--- config.mk ---
export PLATFORM = ihp-sg13g2
export DESIGN_NAME = opc_mem_arbiter_flat
export DESIGN_NICKNAME = d
export VERILOG_FILES = /design/src/rtl/opc_mem_arbiter_if.sv /design/src/rtl/opc_mem_arbiter.sv /design/src/flat_wrapper.sv
export SDC_FILE = /design/constraint.sdc
export NUM_CORES = 1
export LEC_CHECK = 0
export ABC_AREA = 1
export ABC_CLOCK_PERIOD_IN_PS = 900
export BUFFER_PORTS_ARGS = -buffer_cell sg13g2_buf_2
export CORE_MARGIN = 18
export CORE_UTILIZATION = 47
export DETAILED_ROUTE_END_ITERATION = 16
export GPL_TIMING_DRIVEN = 0
export PLACE_DENSITY = 0.78
export SLEW_MARGIN = 20
export SYNTH_ARGS = -nofsm -noshare
export SYNTH_HDL_FRONTEND = slang
export SYNTH_SLANG_ARGS = --single-unit
--- constraint.sdc ---
create_clock -name clk -period 0.9 [get_ports clk]
set_input_delay 0 -clock clk [delete_from_list [all_inputs] [get_ports clk]]
set_output_delay 0 -clock clk [all_outputs]
set_load 0.005 [all_outputs]
--- src/rtl/opc_mem_arbiter_if.sv ---
// Bus bundle between the OPC memory arbiter and the CPU core, the host
// loader/debug port and the external memory pins. The arbiter uses the slave
// modport; whoever drives the requests and models the memory uses master.
interface opc_mem_arbiter_if;
    // CPU side
    logic        cpu_run;
    logic [10:0] cpu_addr;
    logic        cpu_rnw;
    logic [7:0]  cpu_wdata;
    logic [7:0]  cpu_rdata;
    logic        cpu_ce;
    // Host side
    logic        host_req;
    logic        host_rnw;
    logic [10:0] host_addr;
    logic [7:0]  host_wdata;
    logic [7:0]  host_rdata;
    logic        host_ack;
    // Status and debug (dbg_state mirrors the sequencer state encoding)
    logic        busy;
    logic [2:0]  dbg_state;
    // External memory pins
    logic [7:0]  mem_a;
    logic        mem_ale;
    logic [7:0]  mem_d_in;
    logic [7:0]  mem_d_out;
    logic        mem_d_oe;
    logic        mem_oe_n;
    logic        mem_we_n;

    // Requesters are level signals sampled only while the arbiter is idle;
    // completion is reported by a single-cycle cpu_ce / host_ack pulse.
    modport slave (
        input  cpu_run, cpu_addr, cpu_rnw, cpu_wdata,
        input  host_req, host_rnw, host_addr, host_wdata,
        input  mem_d_in,
        output cpu_rdata, cpu_ce, host_rdata, host_ack,
        output busy, dbg_state,
        output mem_a, mem_ale, mem_d_out, mem_d_oe, mem_oe_n, mem_we_n
    );

    modport master (
        output cpu_run, cpu_addr, cpu_rnw, cpu_wdata,
        output host_req, host_rnw, host_addr, host_wdata,
        output mem_d_in,
        input  cpu_rdata, cpu_ce, host_rdata, host_ack,
        input  busy, dbg_state,
        input  mem_a, mem_ale, mem_d_out, mem_d_oe, mem_oe_n, mem_we_n
    );
endinterface

--- src/rtl/opc_mem_arbiter.sv ---
// OPC external memory arbiter. Shares the single 8-bit memory bus between the
// CPU core and the host port. Each transaction runs IDLE -> AHI (high address
// onto the pins with ALE) -> ALO (low address, strobes set up) -> DAT held for
// 1+WAIT_CYCLES cycles -> DONE (ce/ack pulse) -> IDLE. Ties alternate owners.
module opc_mem_arbiter #(
    parameter int unsigned WAIT_CYCLES = 0
) (
    input  logic             clk,
    input  logic             rst_n,
    opc_mem_arbiter_if.slave bus
);

    typedef enum logic [2:0] {
        ST_IDLE = 3'd0,
        ST_AHI  = 3'd1,
        ST_ALO  = 3'd2,
        ST_DAT  = 3'd3,
        ST_DONE = 3'd4
    } state_t;

    localparam logic       OWN_CPU  = 1'b0;
    localparam logic       OWN_HOST = 1'b1;
    localparam logic [2:0] LP_WAIT  = 3'(WAIT_CYCLES);

    state_t      r_state;
    logic        r_owner;
    logic        r_last_owner;
    logic        r_rnw;
    logic [10:0] r_addr;
    logic [7:0]  r_wdata;
    logic [2:0]  r_wait;
    logic [7:0]  r_cpu_rdata;
    logic [7:0]  r_host_rdata;
    logic        r_cpu_ce;
    logic        r_host_ack;
    logic [7:0]  r_mem_a;
    logic        r_mem_ale;
    logic [7:0]  r_mem_d_out;
    logic        r_mem_d_oe;
    logic        r_mem_oe_n;
    logic        r_mem_we_n;

    logic        w_grant_any;
    logic        w_grant_host;
    logic        w_sel_rnw;
    logic [10:0] w_sel_addr;
    logic [7:0]  w_sel_wdata;

    // Arbitration: a lone requester wins; on a tie the one not served last wins
    always_comb begin
        w_grant_any  = bus.cpu_run | bus.host_req;
        w_grant_host = bus.host_req & (~bus.cpu_run | (r_last_owner == OWN_CPU));
        w_sel_rnw    = w_grant_host ? bus.host_rnw   : bus.cpu_rnw;
        w_sel_addr   = w_grant_host ? bus.host_addr  : bus.cpu_addr;
        w_sel_wdata  = w_grant_host ? bus.host_wdata : bus.cpu_wdata;
    end

    // Transaction sequencer: one state per bus phase, every pin output registered
    always_ff @(posedge clk or negedge rst_n) begin
        if (!rst_n) begin
            r_state      <= ST_IDLE;
            r_owner      <= OWN_CPU;
            r_last_owner <= OWN_HOST;
            r_rnw        <= 1'b1;
            r_addr       <= '0;
            r_wdata      <= '0;
            r_wait       <= '0;
            r_cpu_rdata  <= '0;
            r_host_rdata <= '0;
            r_cpu_ce     <= 1'b0;
            r_host_ack   <= 1'b0;
            r_mem_a      <= '0;
            r_mem_ale    <= 1'b0;
            r_mem_d_out  <= '0;
            r_mem_d_oe   <= 1'b0;
            r_mem_oe_n   <= 1'b1;
            r_mem_we_n   <= 1'b1;
        end else begin
            case (r_state)
                ST_IDLE: begin
                    // Latch the whole request so the requester may change or drop it
                    if (w_grant_any) begin
                        r_state   <= ST_AHI;
                        r_owner   <= w_grant_host ? OWN_HOST : OWN_CPU;
                        r_rnw     <= w_sel_rnw;
                        r_addr    <= w_sel_addr;
                        r_wdata   <= w_sel_wdata;
                        r_mem_a   <= {5'b0, w_sel_addr[10:8]};
                        r_mem_ale <= 1'b1;
                    end
                end
                ST_AHI: begin
                    r_state   <= ST_ALO;
                    r_mem_a   <= r_addr[7:0];
                    r_mem_ale <= 1'b0;
                    if (r_rnw) begin
                        r_mem_oe_n <= 1'b0;
                    end else begin
                        r_mem_d_oe  <= 1'b1;
                        r_mem_d_out <= r_wdata;
                    end
                end
                ST_ALO: begin
                    // Write strobe only opens once address and data have settled
                    r_state <= ST_DAT;
                    r_wait  <= LP_WAIT;
                    if (!r_rnw) begin
                        r_mem_we_n <= 1'b0;
                    end
                end
                ST_DAT: begin
                    if (r_wait == 3'd0) begin
                        r_state      <= ST_DONE;
                        r_mem_oe_n   <= 1'b1;
                        r_mem_we_n   <= 1'b1;
                        r_mem_d_oe   <= 1'b0;
                        r_last_owner <= r_owner;
                        if (r_owner == OWN_HOST) begin
                            r_host_ack <= 1'b1;
                            if (r_rnw) begin
                                r_host_rdata <= bus.mem_d_in;
                            end
                        end else begin
                            r_cpu_ce <= 1'b1;
                            if (r_rnw) begin
                                r_cpu_rdata <= bus.mem_d_in;
                            end
                        end
                    end else begin
                        r_wait <= r_wait - 3'd1;
                    end
                end
                ST_DONE: begin
                    r_state    <= ST_IDLE;
                    r_cpu_ce   <= 1'b0;
                    r_host_ack <= 1'b0;
                end
                default: begin
                    r_state <= ST_IDLE;
                end
            endcase
        end
    end

    assign bus.cpu_rdata  = r_cpu_rdata;
    assign bus.cpu_ce     = r_cpu_ce;
    assign bus.host_rdata = r_host_rdata;
    assign bus.host_ack   = r_host_ack;
    assign bus.busy       = (r_state != ST_IDLE);
    assign bus.dbg_state  = r_state;
    assign bus.mem_a      = r_mem_a;
    assign bus.mem_ale    = r_mem_ale;
    assign bus.mem_d_out  = r_mem_d_out;
    assign bus.mem_d_oe   = r_mem_d_oe;
    assign bus.mem_oe_n   = r_mem_oe_n;
    assign bus.mem_we_n   = r_mem_we_n;

endmodule

--- src/flat_wrapper.sv ---
// flat-port wrapper written by rule: the top's interface ports become plain ports
module opc_mem_arbiter_flat 
#(
    parameter int unsigned WAIT_CYCLES = 0
)
  (clk, rst_n, bus_cpu_run, bus_cpu_addr, bus_cpu_rnw, bus_cpu_wdata, bus_host_req, bus_host_rnw, bus_host_addr, bus_host_wdata, bus_mem_d_in, bus_cpu_rdata, bus_cpu_ce, bus_host_rdata, bus_host_ack, bus_busy, bus_dbg_state, bus_mem_a, bus_mem_ale, bus_mem_d_out, bus_mem_d_oe, bus_mem_oe_n, bus_mem_we_n);
  opc_mem_arbiter_if bus_i ();
  input  logic clk;
  input  logic rst_n;
  input wire logic [$bits(bus_i.cpu_run)-1:0] bus_cpu_run;
  input wire logic [$bits(bus_i.cpu_addr)-1:0] bus_cpu_addr;
  input wire logic [$bits(bus_i.cpu_rnw)-1:0] bus_cpu_rnw;
  input wire logic [$bits(bus_i.cpu_wdata)-1:0] bus_cpu_wdata;
  input wire logic [$bits(bus_i.host_req)-1:0] bus_host_req;
  input wire logic [$bits(bus_i.host_rnw)-1:0] bus_host_rnw;
  input wire logic [$bits(bus_i.host_addr)-1:0] bus_host_addr;
  input wire logic [$bits(bus_i.host_wdata)-1:0] bus_host_wdata;
  input wire logic [$bits(bus_i.mem_d_in)-1:0] bus_mem_d_in;
  output wire logic [$bits(bus_i.cpu_rdata)-1:0] bus_cpu_rdata;
  output wire logic [$bits(bus_i.cpu_ce)-1:0] bus_cpu_ce;
  output wire logic [$bits(bus_i.host_rdata)-1:0] bus_host_rdata;
  output wire logic [$bits(bus_i.host_ack)-1:0] bus_host_ack;
  output wire logic [$bits(bus_i.busy)-1:0] bus_busy;
  output wire logic [$bits(bus_i.dbg_state)-1:0] bus_dbg_state;
  output wire logic [$bits(bus_i.mem_a)-1:0] bus_mem_a;
  output wire logic [$bits(bus_i.mem_ale)-1:0] bus_mem_ale;
  output wire logic [$bits(bus_i.mem_d_out)-1:0] bus_mem_d_out;
  output wire logic [$bits(bus_i.mem_d_oe)-1:0] bus_mem_d_oe;
  output wire logic [$bits(bus_i.mem_oe_n)-1:0] bus_mem_oe_n;
  output wire logic [$bits(bus_i.mem_we_n)-1:0] bus_mem_we_n;
  assign bus_i.cpu_run = bus_cpu_run;
  assign bus_i.cpu_addr = bus_cpu_addr;
  assign bus_i.cpu_rnw = bus_cpu_rnw;
  assign bus_i.cpu_wdata = bus_cpu_wdata;
  assign bus_i.host_req = bus_host_req;
  assign bus_i.host_rnw = bus_host_rnw;
  assign bus_i.host_addr = bus_host_addr;
  assign bus_i.host_wdata = bus_host_wdata;
  assign bus_i.mem_d_in = bus_mem_d_in;
  assign bus_cpu_rdata = bus_i.cpu_rdata;
  assign bus_cpu_ce = bus_i.cpu_ce;
  assign bus_host_rdata = bus_i.host_rdata;
  assign bus_host_ack = bus_i.host_ack;
  assign bus_busy = bus_i.busy;
  assign bus_dbg_state = bus_i.dbg_state;
  assign bus_mem_a = bus_i.mem_a;
  assign bus_mem_ale = bus_i.mem_ale;
  assign bus_mem_d_out = bus_i.mem_d_out;
  assign bus_mem_d_oe = bus_i.mem_d_oe;
  assign bus_mem_oe_n = bus_i.mem_oe_n;
  assign bus_mem_we_n = bus_i.mem_we_n;
  opc_mem_arbiter #(.WAIT_CYCLES(WAIT_CYCLES)) u_core (.clk(clk), .rst_n(rst_n), .bus(bus_i));
endmodule
--- ihp-sg13g2_excerpts/config.mk ---
# Some lines of ihp-sg13g2/config.mk
# The design's config.mk overrides what is set with ?=.
export DONT_USE_CELLS += \
sg13g2_lgcp_1 \
sg13g2_sighold \
sg13g2_slgcp_1 \
sg13g2_dfrbp_2
export IO_PLACER_V ?= Metal2
export IO_PLACER_H ?= Metal3
export CORE_MARGIN ?= 17.5
export PLACE_DENSITY ?= 0.65
export MIN_ROUTING_LAYER    ?= Metal2
export MAX_ROUTING_LAYER    ?= Metal5
--- ihp-sg13g2_excerpts/tech.lef ---
# Some lines of ihp-sg13g2/lef/sg13g2_tech.lef
LAYER Metal1
  TYPE ROUTING ;
  DIRECTION HORIZONTAL ;
  PITCH 0.42 ;
  WIDTH 0.16 ;
END Metal1
LAYER Metal2
  TYPE ROUTING ;
  DIRECTION VERTICAL ;
  PITCH 0.48 ;
  WIDTH 0.20 ;
END Metal2
LAYER Metal3
  TYPE ROUTING ;
  DIRECTION HORIZONTAL ;
  PITCH 0.42 ;
  WIDTH 0.20 ;
END Metal3
LAYER Metal4
  TYPE ROUTING ;
  DIRECTION VERTICAL ;
  PITCH 0.48 ;
  WIDTH 0.20 ;
END Metal4
LAYER Metal5
  TYPE ROUTING ;
  DIRECTION HORIZONTAL ;
  PITCH 0.42 ;
  WIDTH 0.20 ;
END Metal5
# Some lines of ihp-sg13g2/lef/sg13g2_stdcell.lef
SITE CoreSite
  CLASS CORE ;
  SIZE 0.48 BY 3.78 ;
END CoreSite
--- ihp-sg13g2_excerpts/setRC.tcl ---
# Some lines of ihp-sg13g2/setRC.tcl
# kohm/um and pF/um, for estimates until the routed wires are extracted.
set_layer_rc -layer Metal2 -resistance 2.53519E-03 -capacitance 1.69121E-04
set_layer_rc -layer Metal3 -resistance 1.54329E-03 -capacitance 1.82832E-04
set_layer_rc -layer Metal4 -resistance 6.31424E-04 -capacitance 1.66454E-04
set_layer_rc -layer Metal5 -resistance 6.84051E-04 -capacitance 8.57431E-05
set_wire_rc -signal -resistance 2.07259E-03 -capacitance 1.73072E-04
set_wire_rc -clock -resistance 2.48603E-03 -capacitance 1.44812E-04
--- ihp-sg13g2_excerpts/cells.lib ---
/* An excerpt, not the whole library; the values are those that the flow read. It holds, for a
   selection of cell families, the type with the most total area after synthesis. It also covers
   part of the worst setup path after layout. Some of that path's arcs have their delay table, with
   only the index points near the path's slews and loads. Further tables are examples, with their
   first few index points only. Everything else is left out. */
/* ihp-sg13g2/lib/sg13g2_stdcell_typ_1p20V_25C.lib */
library (sg13g2_stdcell_typ_1p20V_25C) {
  delay_model : table_lookup;
  capacitive_load_unit (1,pf);
  leakage_power_unit : "1pW";
  time_unit : "1ns";
  voltage_unit : "1V";
  nom_temperature : 25;
  nom_voltage : 1.2;
  operating_conditions (sg13g2_stdcell_typ_1p20V_25C) {
    process : 1;
    temperature : 25;
    voltage : 1.2;
  }
  power_lut_template (POWER_7x7ds1) {
    variable_1 : input_transition_time;
    variable_2 : total_output_net_capacitance;
  }
  lu_table_template (TIMING_DELAY_7x7ds1) {
    variable_1 : input_net_transition;
    variable_2 : total_output_net_capacitance;
  }
  power_lut_template (passive_POWER_7x1ds1) {
    variable_1 : input_transition_time;
  }
  cell (sg13g2_buf_16) {
    area : 45.36;
    pin (X) {
      direction : "output";
      function : "A";
      max_capacitance : 4.8;
      timing () {
        related_pin : "A";
        timing_sense : positive_unate;
        timing_type : combinational;
        cell_rise (TIMING_DELAY_7x7ds1) {
          index_1 ("0.0186, 0.0966");
          index_2 ("0.001, 0.3744");
          values ( \
            "0.0559696, 0.129942", \
            "0.09361, 0.168776" \
          );
        }
      }
    }
    pin (A) {
      direction : "input";
      capacitance : 0.0170499;
      rise_capacitance : 0.0173358;
      fall_capacitance : 0.016764;
    }
  }
  cell (sg13g2_buf_8) {
    area : 23.5872;
    pin (X) {
      direction : "output";
      function : "A";
      max_capacitance : 2.4;
      timing () {
        related_pin : "A";
        timing_sense : positive_unate;
        timing_type : combinational;
        cell_rise (TIMING_DELAY_7x7ds1) {
          index_1 ("0.0186, 0.0966");
          index_2 ("0.001, 0.1872");
          values ( \
            "0.0558704, 0.128711", \
            "0.0936785, 0.167695" \
          );
        }
      }
    }
    pin (A) {
      direction : "input";
      capacitance : 0.00856578;
      rise_capacitance : 0.00870885;
      fall_capacitance : 0.00842272;
    }
  }
  cell (sg13g2_dfrbpq_1) {
    area : 48.9888;
    cell_leakage_power : 510.516;
    pin (Q) {
      direction : "output";
      function : "IQ";
      max_capacitance : 0.3;
    }
    pin (CLK) {
      direction : "input";
      capacitance : 0.00276968;
      rise_capacitance : 0.00296935;
      fall_capacitance : 0.00253673;
      internal_power () {
        rise_power (passive_POWER_7x1ds1) {
          index_1 ("0.0186, 0.0966");
          values ( \
            "0.0110468, 0.0106605" \
          );
        }
      }
    }
    pin (D) {
      direction : "input";
      capacitance : 0.00141962;
      rise_capacitance : 0.00140953;
      fall_capacitance : 0.00142972;
    }
    pin (RESET_B) {
      direction : "input";
      capacitance : 0.00508666;
      rise_capacitance : 0.00509659;
      fall_capacitance : 0.00507838;
    }
    ff (IQ,IQN) {
      clear : "RESET_B'";
      clocked_on : "CLK";
      next_state : "D";
    }
  }
  cell (sg13g2_dfrbpq_2) {
    area : 50.8032;
    pin (Q) {
      direction : "output";
      function : "IQ";
      max_capacitance : 0.6;
      timing () {
        related_pin : "CLK";
        timing_sense : non_unate;
        timing_type : rising_edge;
        cell_fall (TIMING_DELAY_7x7ds1) {
          index_1 ("0.0186, 0.0966");
          index_2 ("0.001, 0.0468, 0.078");
          values ( \
            "0.166796, 0.229169, 0.264228", \
            "0.204373, 0.266674, 0.301771" \
          );
        }
      }
    }
    pin (CLK) {
      direction : "input";
      capacitance : 0.00277906;
      rise_capacitance : 0.00297907;
      fall_capacitance : 0.00254571;
    }
    pin (D) {
      direction : "input";
      capacitance : 0.00142328;
      rise_capacitance : 0.00141333;
      fall_capacitance : 0.00143324;
    }
    pin (RESET_B) {
      direction : "input";
      capacitance : 0.00513072;
      rise_capacitance : 0.00514108;
      fall_capacitance : 0.00512209;
    }
    ff (IQ,IQN) {
      clear : "RESET_B'";
      clocked_on : "CLK";
      next_state : "D";
    }
  }
  cell (sg13g2_nand2_1) {
    area : 7.2576;
    cell_leakage_power : 81.2456;
    pin (Y) {
      direction : "output";
      function : "!(A*B)";
      max_capacitance : 0.3;
      timing () {
        related_pin : "A";
        timing_sense : negative_unate;
        timing_type : combinational;
        cell_rise (TIMING_DELAY_7x7ds1) {
          index_1 ("0.0966, 0.174, 0.3294");
          index_2 ("0.001, 0.0234, 0.039");
          values ( \
            "0.0437056, 0.129513, 0.174291", \
            "0.0541793, 0.163308, 0.213434", \
            "0.0673349, 0.215685, 0.278617" \
          );
        }
      }
      internal_power () {
        related_pin : "B";
        rise_power (POWER_7x7ds1) {
          index_1 ("0.0186, 0.0966, 0.174");
          index_2 ("0.001, 0.0234, 0.039");
          values ( \
            "0.00191815, 0.00206323, 0.00203896", \
            "0.00176814, 0.00192937, 0.00193448", \
            "0.00188254, 0.00186873, 0.00190522" \
          );
        }
      }
    }
    pin (A) {
      direction : "input";
      capacitance : 0.00288593;
      rise_capacitance : 0.00292764;
      fall_capacitance : 0.00284422;
    }
    pin (B) {
      direction : "input";
      capacitance : 0.00297812;
      rise_capacitance : 0.00309603;
      fall_capacitance : 0.0028602;
    }
  }
  cell (sg13g2_nand4_1) {
    area : 10.8864;
    pin (Y) {
      direction : "output";
      function : "!(A*B*C*D)";
      max_capacitance : 0.3;
      timing () {
        related_pin : "A";
        timing_sense : negative_unate;
        timing_type : combinational;
        cell_fall (TIMING_DELAY_7x7ds1) {
          index_1 ("0.0186, 0.0966");
          index_2 ("0.001, 0.0234, 0.039");
          values ( \
            "0.0571422, 0.23621, 0.358715", \
            "0.0832838, 0.269501, 0.392465" \
          );
        }
      }
    }
    pin (A) {
      direction : "input";
      capacitance : 0.00287103;
      rise_capacitance : 0.00290247;
      fall_capacitance : 0.00283958;
    }
    pin (B) {
      direction : "input";
      capacitance : 0.00301034;
      rise_capacitance : 0.00310698;
      fall_capacitance : 0.00291369;
    }
    pin (C) {
      direction : "input";
      capacitance : 0.00302907;
      rise_capacitance : 0.00313842;
      fall_capacitance : 0.00291972;
    }
    pin (D) {
      direction : "input";
      capacitance : 0.00299934;
      rise_capacitance : 0.00312127;
      fall_capacitance : 0.00287742;
    }
  }
  cell (sg13g2_nor2_2) {
    area : 10.8864;
    pin (Y) {
      direction : "output";
      function : "!(A+B)";
      max_capacitance : 0.3;
      timing () {
        related_pin : "A";
        timing_sense : negative_unate;
        timing_type : combinational;
        cell_rise (TIMING_DELAY_7x7ds1) {
          index_1 ("0.0186, 0.0966");
          index_2 ("0.001, 0.0234, 0.039");
          values ( \
            "0.0393946, 0.106203, 0.15156", \
            "0.0627281, 0.136898, 0.183051" \
          );
        }
      }
    }
    pin (A) {
      direction : "input";
      capacitance : 0.00580332;
      rise_capacitance : 0.0057576;
      fall_capacitance : 0.00584904;
    }
    pin (B) {
      direction : "input";
      capacitance : 0.00560432;
      rise_capacitance : 0.00575112;
      fall_capacitance : 0.00545751;
    }
  }
  cell (sg13g2_o21ai_1) {
    area : 9.072;
    cell_leakage_power : 126.64;
    pin (Y) {
      direction : "output";
      function : "!((A1+A2)*B1)";
      max_capacitance : 0.3;
    }
    pin (A1) {
      direction : "input";
      capacitance : 0.00337155;
      rise_capacitance : 0.00346418;
      fall_capacitance : 0.00327892;
    }
    pin (A2) {
      direction : "input";
      capacitance : 0.0033406;
      rise_capacitance : 0.00352754;
      fall_capacitance : 0.00315366;
    }
    pin (B1) {
      direction : "input";
      capacitance : 0.00320963;
      rise_capacitance : 0.00329962;
      fall_capacitance : 0.00311964;
    }
  }
}
# Cells and area after synthesis, for the excerpt's cell types
[synth_cells_by_type]
columns = ["lib_cell", "n", "total_area_um2"]
rows = [
  ["dfrbpq_1", 63, 3086.3],
  ["nand2_1", 68, 493.5],
  ["o21ai_1", 36, 326.6],
  ["nand4_1", 8, 87.1],
  ["buf_8", 2, 47.2],
  ["nor2_2", 2, 21.8],
  ["types not in the excerpt (14)", 143, 1170.3],
  ["total", 322, 5232.7],
]

# Slew, load and delay along the final worst setup path
# Extracted parasitics: loads include the wires, and delays are computed at the effective capacitance, not at the whole load.
[layout_launch]
path_type = "register to register"
launch_clk_at_ns = 0.3218
[layout_arcs]
columns = ["lib_cell", "pins", "edges", "input_wire_delay_ns", "in_slew_ns", "fanout", "load_cap_pF", "cell_delay_ns"]
rows = [
  ["dfrbpq_2", "CLK to Q", "rise to fall", 0.0000, 0.0311, 3, 0.0134, 0.1897],
  ["nor2_2", "A to Y", "fall to rise", 0.0001, 0.0337, 3, 0.0221, 0.1082],
  ["nand2_2", "A to Y", "rise to fall", 0.0003, 0.1084, 1, 0.0120, 0.0803],
  ["nor2_2", "A to Y", "fall to rise", 0.0002, 0.0599, 4, 0.0191, 0.1086],
  ["buf_2", "A to X", "rise to rise", 0.0003, 0.1050, 2, 0.0126, 0.1141],
  ["buf_8", "A to X", "rise to rise", 0.0001, 0.0392, 3, 0.0337, 0.0786],
  ["buf_16", "A to X", "rise to rise", 0.0006, 0.0301, 8, 0.0406, 0.0691],
  ["nand4_1", "A to Y", "rise to fall", 0.0011, 0.0241, 1, 0.0100, 0.1315],
  ["nand2_1", "A to Y", "fall to rise", 0.0002, 0.1533, 1, 0.0053, 0.0710],
]
[layout_path_end]
arrival_ns = 1.2758
required_time_ns = 1.1002
slack_ns = -0.1756

==> results.md <==
- The effective utilization at floorplan is 48.8%.
- The Metal4 wire length is 1120 um.
- Synthesis produced a netlist with a net count of 374.
- The wire length of the first global-routing pass is 23000 um.
- Once detail routing completed, the nets flagged for antenna violations numbered 0.
- After the first detailed-routing iteration, the DRC count stood at 297.
- The largest clock skew in the final design is 0.00310 ns.
- The detailed router put a total of 8790 um of wire on Metal2.
- The HPWL after detailed placement is 9080 um.
- The signal arrival time at the worst endpoint is 1.28 ns.
- For this run, the number of Yosys warnings is 1.
- Routed signal wires occupy layers up through Metal4.
- Tap insertion was completed with 0 tapcells.
- Of the synthesized area, sequential elements account for 59.0%.
- The count of mapped cells out of synthesis is 322.
- Routability-driven placement finished with a final weighted congestion of 0.588.
- The peak per-stage delay on the critical path is 0.19 ns.
- The relative slew slack is 86.9%.
- The number of global-route vias before repair came to 3171.
- Walking the worst path, the cells encountered are nor2_2 > nand2_2 > nor2_2 > buf_2 > buf_8 > buf_16 > nand4_1 > nand2_1.
- The number of antenna diodes in the final layout is 0.
- The number of max-fanout violations in the final report was 1.
- IR analysis of the VDD net gives a maximum drop of 19300 uV.
- The number of setup violations in the final report is 58.
- The count of TritonRoute iterations in the first routing pass is 4.
- The most frequent cell on the critical path is sg13g2_nor2_2.
- Setup repair after global routing could not meet its margin everywhere.
- The maximum clock path buffer count is 2.
- In the post-route analysis, the smallest setup slack over all paths is -0.176 ns.
- After detailed routing, the average wire length per cell comes to 28.2 um.
- The post-route minimum period is 1.08 ns.
- The largest net degree at the start of global routing is 17.
- The slew of the pin with the lowest slew margin is 0.327 ns.
- The number of input and output port buffers inserted is 93.
- The height of the chip is 142 um.
- The total power of the final layout is 13.3 mW.
- Broken down by cell family, the worst path's largest delay share belongs to simple AND/OR/NAND/NOR gates.
- The cell area after synthesis is 0.00523 mm^2.
- In this run the clock root is driven by a sg13g2_buf_4.
- The final critical path takes up 120% of the cycle.
- The top cell types in the final layout, fill and taps aside, are 99 x sg13g2_buf_2, 66 x sg13g2_buf_1, 59 x sg13g2_dfrbpq_1.
- The filler cell count in the final layout is 411.
- Clock-pin slew was measured on the worst setup and hold paths at 0.03 ns.
- The H-tree level count is 4.
- Dividing total power by cell area gives a power density of 1550 mW/mm^2.
- Averaged over all synthesized cells, the footprint is 16.3 um^2.
- STA classifies the critical path endpoint as a register.
- The die is 142 um wide.
- The highest attainable clock frequency is 930 MHz.
- The die covers 0.0200 mm^2.
- TritonCTS built the clock tree.
- Along the worst path, the maximum fanout reaches 8.
- The detailed-route DRC error count is 0.
- In this run the core area contains 27 standard-cell rows.
- The overall fraction of global-route tracks in use is 10.5%.
- In the final layout, the share of cells above drive strength 1 is 35.5%.
- Relative to the synthesized area, the layout overhead comes to 63.3%.
- The checks that failed: max-fanout violations, negative setup slack.
- The net total in the final layout is 605.
- Measured on the finished design, the core utilization comes to 79.7%.
- The number of antenna violations at the first check in global routing is 0.
- The library cell used most frequently in the layout, excluding fill and tap cells, is sg13g2_buf_2.
- The routed design has 16000 um of wire.
- Among all stages on the critical path, the largest delay is contributed by sg13g2_dfrbpq_2.
- In the routed layout, each cell is associated on average with a via count of 5.72.
- The worst register-to-register path has a setup slack of -0.18 ns.
- The type of the most critical hold path is primary input to asynchronous set/reset pin.
- The overflow left after global routing is 0.
- Across the run, the number of max-cap violations was 0.
- The worst setup path is launched from a register.
- The count of buffering cells on the critical path with inverters included is 3.
- 94 I/O pins were placed.
- The count of final hold-check violations came to 0.
- The leakage power total is 227 nW.
- The run finished, with violations left.
- The total CTS buffers is 17.
- After synthesis, the netlist uses 20 different library cells.
- The number of slew-limit violations in the final report is 0.
- In the detailed route, the total length drawn on Metal3 is 6070 um.
- The number of sinks driven by the clock tree is 63.
- Counting flops and latches in the post-synthesis netlist gives 63.
- The data required time of the worst path is 1.10 ns.
- The later-pin clock latency in the skew report is 0.32 ns.
- The number of vias in the routed layout is 3237.
- The core region is 0.0107 mm^2.
- The critical setup path kind is register to register.
cell families (layout without fill, tap and decap cells):
family	after synthesis	in the layout	synth area share, %
and+or+nand+nor	166	166	26.3
AOI/OAI and AO/OA	44	44	7.80
DFF	63	63	59.0
buffers and inverters	49	293	6.90
stage by stage:
step	TNS [ns]	hold WS, ns	cells	setup WS, ns	cell area (um^2)
after floorplan	-0.0501	0.0970	322	-0.00627	5250
after global placement	-12.13	0.182	415	-0.199	6100
after detailed placement	-14.35	0.182	439	-0.375	6270
after CTS	-1.56	0.147	553	-0.0696	8110
after global routing	-8.76	0.142	566	-0.218	8550
final	-5.12	0.138	566	-0.176	8550
timing repair:
action / 4_1_cts / 5_1_grt
setup buffers: 35 / 18
gates resized for setup: 58 / 54
pin swaps: 35 / 18
hold buffers: 50 / 0
setup endpoints to repair: 59 / 61
hold endpoints to repair: 37 / 0
Yosys cell counts:
| master | count | area [um^2] |
|---|---|---|
| sg13g2_o21ai_1 | 36 | 327 |
| sg13g2_nor3_1 | 2 | 18.1 |
| sg13g2_buf_1 | 5 | 36.3 |
| sg13g2_buf_2 | 7 | 63.5 |
| sg13g2_nor2_1 | 15 | 109 |
| sg13g2_a21oi_1 | 6 | 54.4 |
| sg13g2_nor2_2 | 2 | 21.8 |
| sg13g2_nor2b_1 | 1 | 9.07 |
| sg13g2_nand2_2 | 2 | 21.8 |
| sg13g2_nand4_1 | 8 | 87.1 |
| sg13g2_a21o_1 | 1 | 12.7 |
| sg13g2_a221oi_1 | 1 | 14.5 |
| sg13g2_buf_8 | 2 | 47.2 |
| sg13g2_nand3_1 | 40 | 363 |
| sg13g2_buf_4 | 2 | 29.0 |
| sg13g2_nand2b_1 | 28 | 254 |
| sg13g2_inv_1 | 30 | 163 |
| sg13g2_inv_2 | 3 | 21.8 |
| sg13g2_nand2_1 | 68 | 494 |
| sg13g2_dfrbpq_1 | 63 | 3090 |
layout make-up:
type | instances | area, um^2 | share of cell area [%]
inverters | 33 | 196 | 2.29
repair buffers | 214 | 2500 | 29.3
clock inverters | 1 | 5.44 | 0.0637
clock buffers | 31 | 494 | 5.77
multi-input cells | 210 | 1960 | 23.0
plain buffers | 14 | 294 | 3.44
flip-flops and latches | 63 | 3090 | 36.2
tightest hold or removal path, delay by kind of cell:
family | cells | cell delay (ns)
buf+inv | 3 | 0.33
flip-flops by register name (all words and copies together) (netlist names), 3 cells and up:
register,flops
u_core.bus.mem_d_out,8
u_core.r_wait,3
u_core.bus.dbg_state,3
u_core.r_wdata,8
u_core.bus.host_rdata,8
u_core.r_addr,8
u_core.bus.cpu_rdata,8
u_core.bus.mem_a,8
layer usage:
metal	global-route usage (%)	vias up
Metal5	0	-
Metal2	29.4	1495
Metal3	14.1	160
Metal1	-	1582
Metal4	0.445	0
where the power goes:
part           total (mW)  switching (mW)  internal (mW)
clock                2.33           0.822           1.51
sequential           6.06           0.470           5.59
combinational        4.86            2.32           2.54
total                13.3            3.61           9.64
worst paths after layout:
kind                                                          start                                   end  cells after the start
worst min-delay path                                          rst_n          u_core.r_wait[2]$_DFFE_PN0P_                      3
worst min register to register  u_core.bus.cpu_rdata[3]$_DFFE_PN0P_   u_core.bus.cpu_rdata[3]$_DFFE_PN0P_                      2
worst max-delay path                   u_core.r_wait[1]$_DFFE_PN0P_  u_core.bus.host_rdata[5]$_DFFE_PN0P_                      8
worst max register to register         u_core.r_wait[1]$_DFFE_PN0P_  u_core.bus.host_rdata[5]$_DFFE_PN0P_                      8
max in group asynchronous                                     rst_n   u_core.bus.dbg_state[1]$_DFFE_PN0P_                      5
min in group clk                                    bus_mem_d_in[1]  u_core.bus.host_rdata[1]$_DFFE_PN0P_                      4
Power figures use the tool's default switching activity.
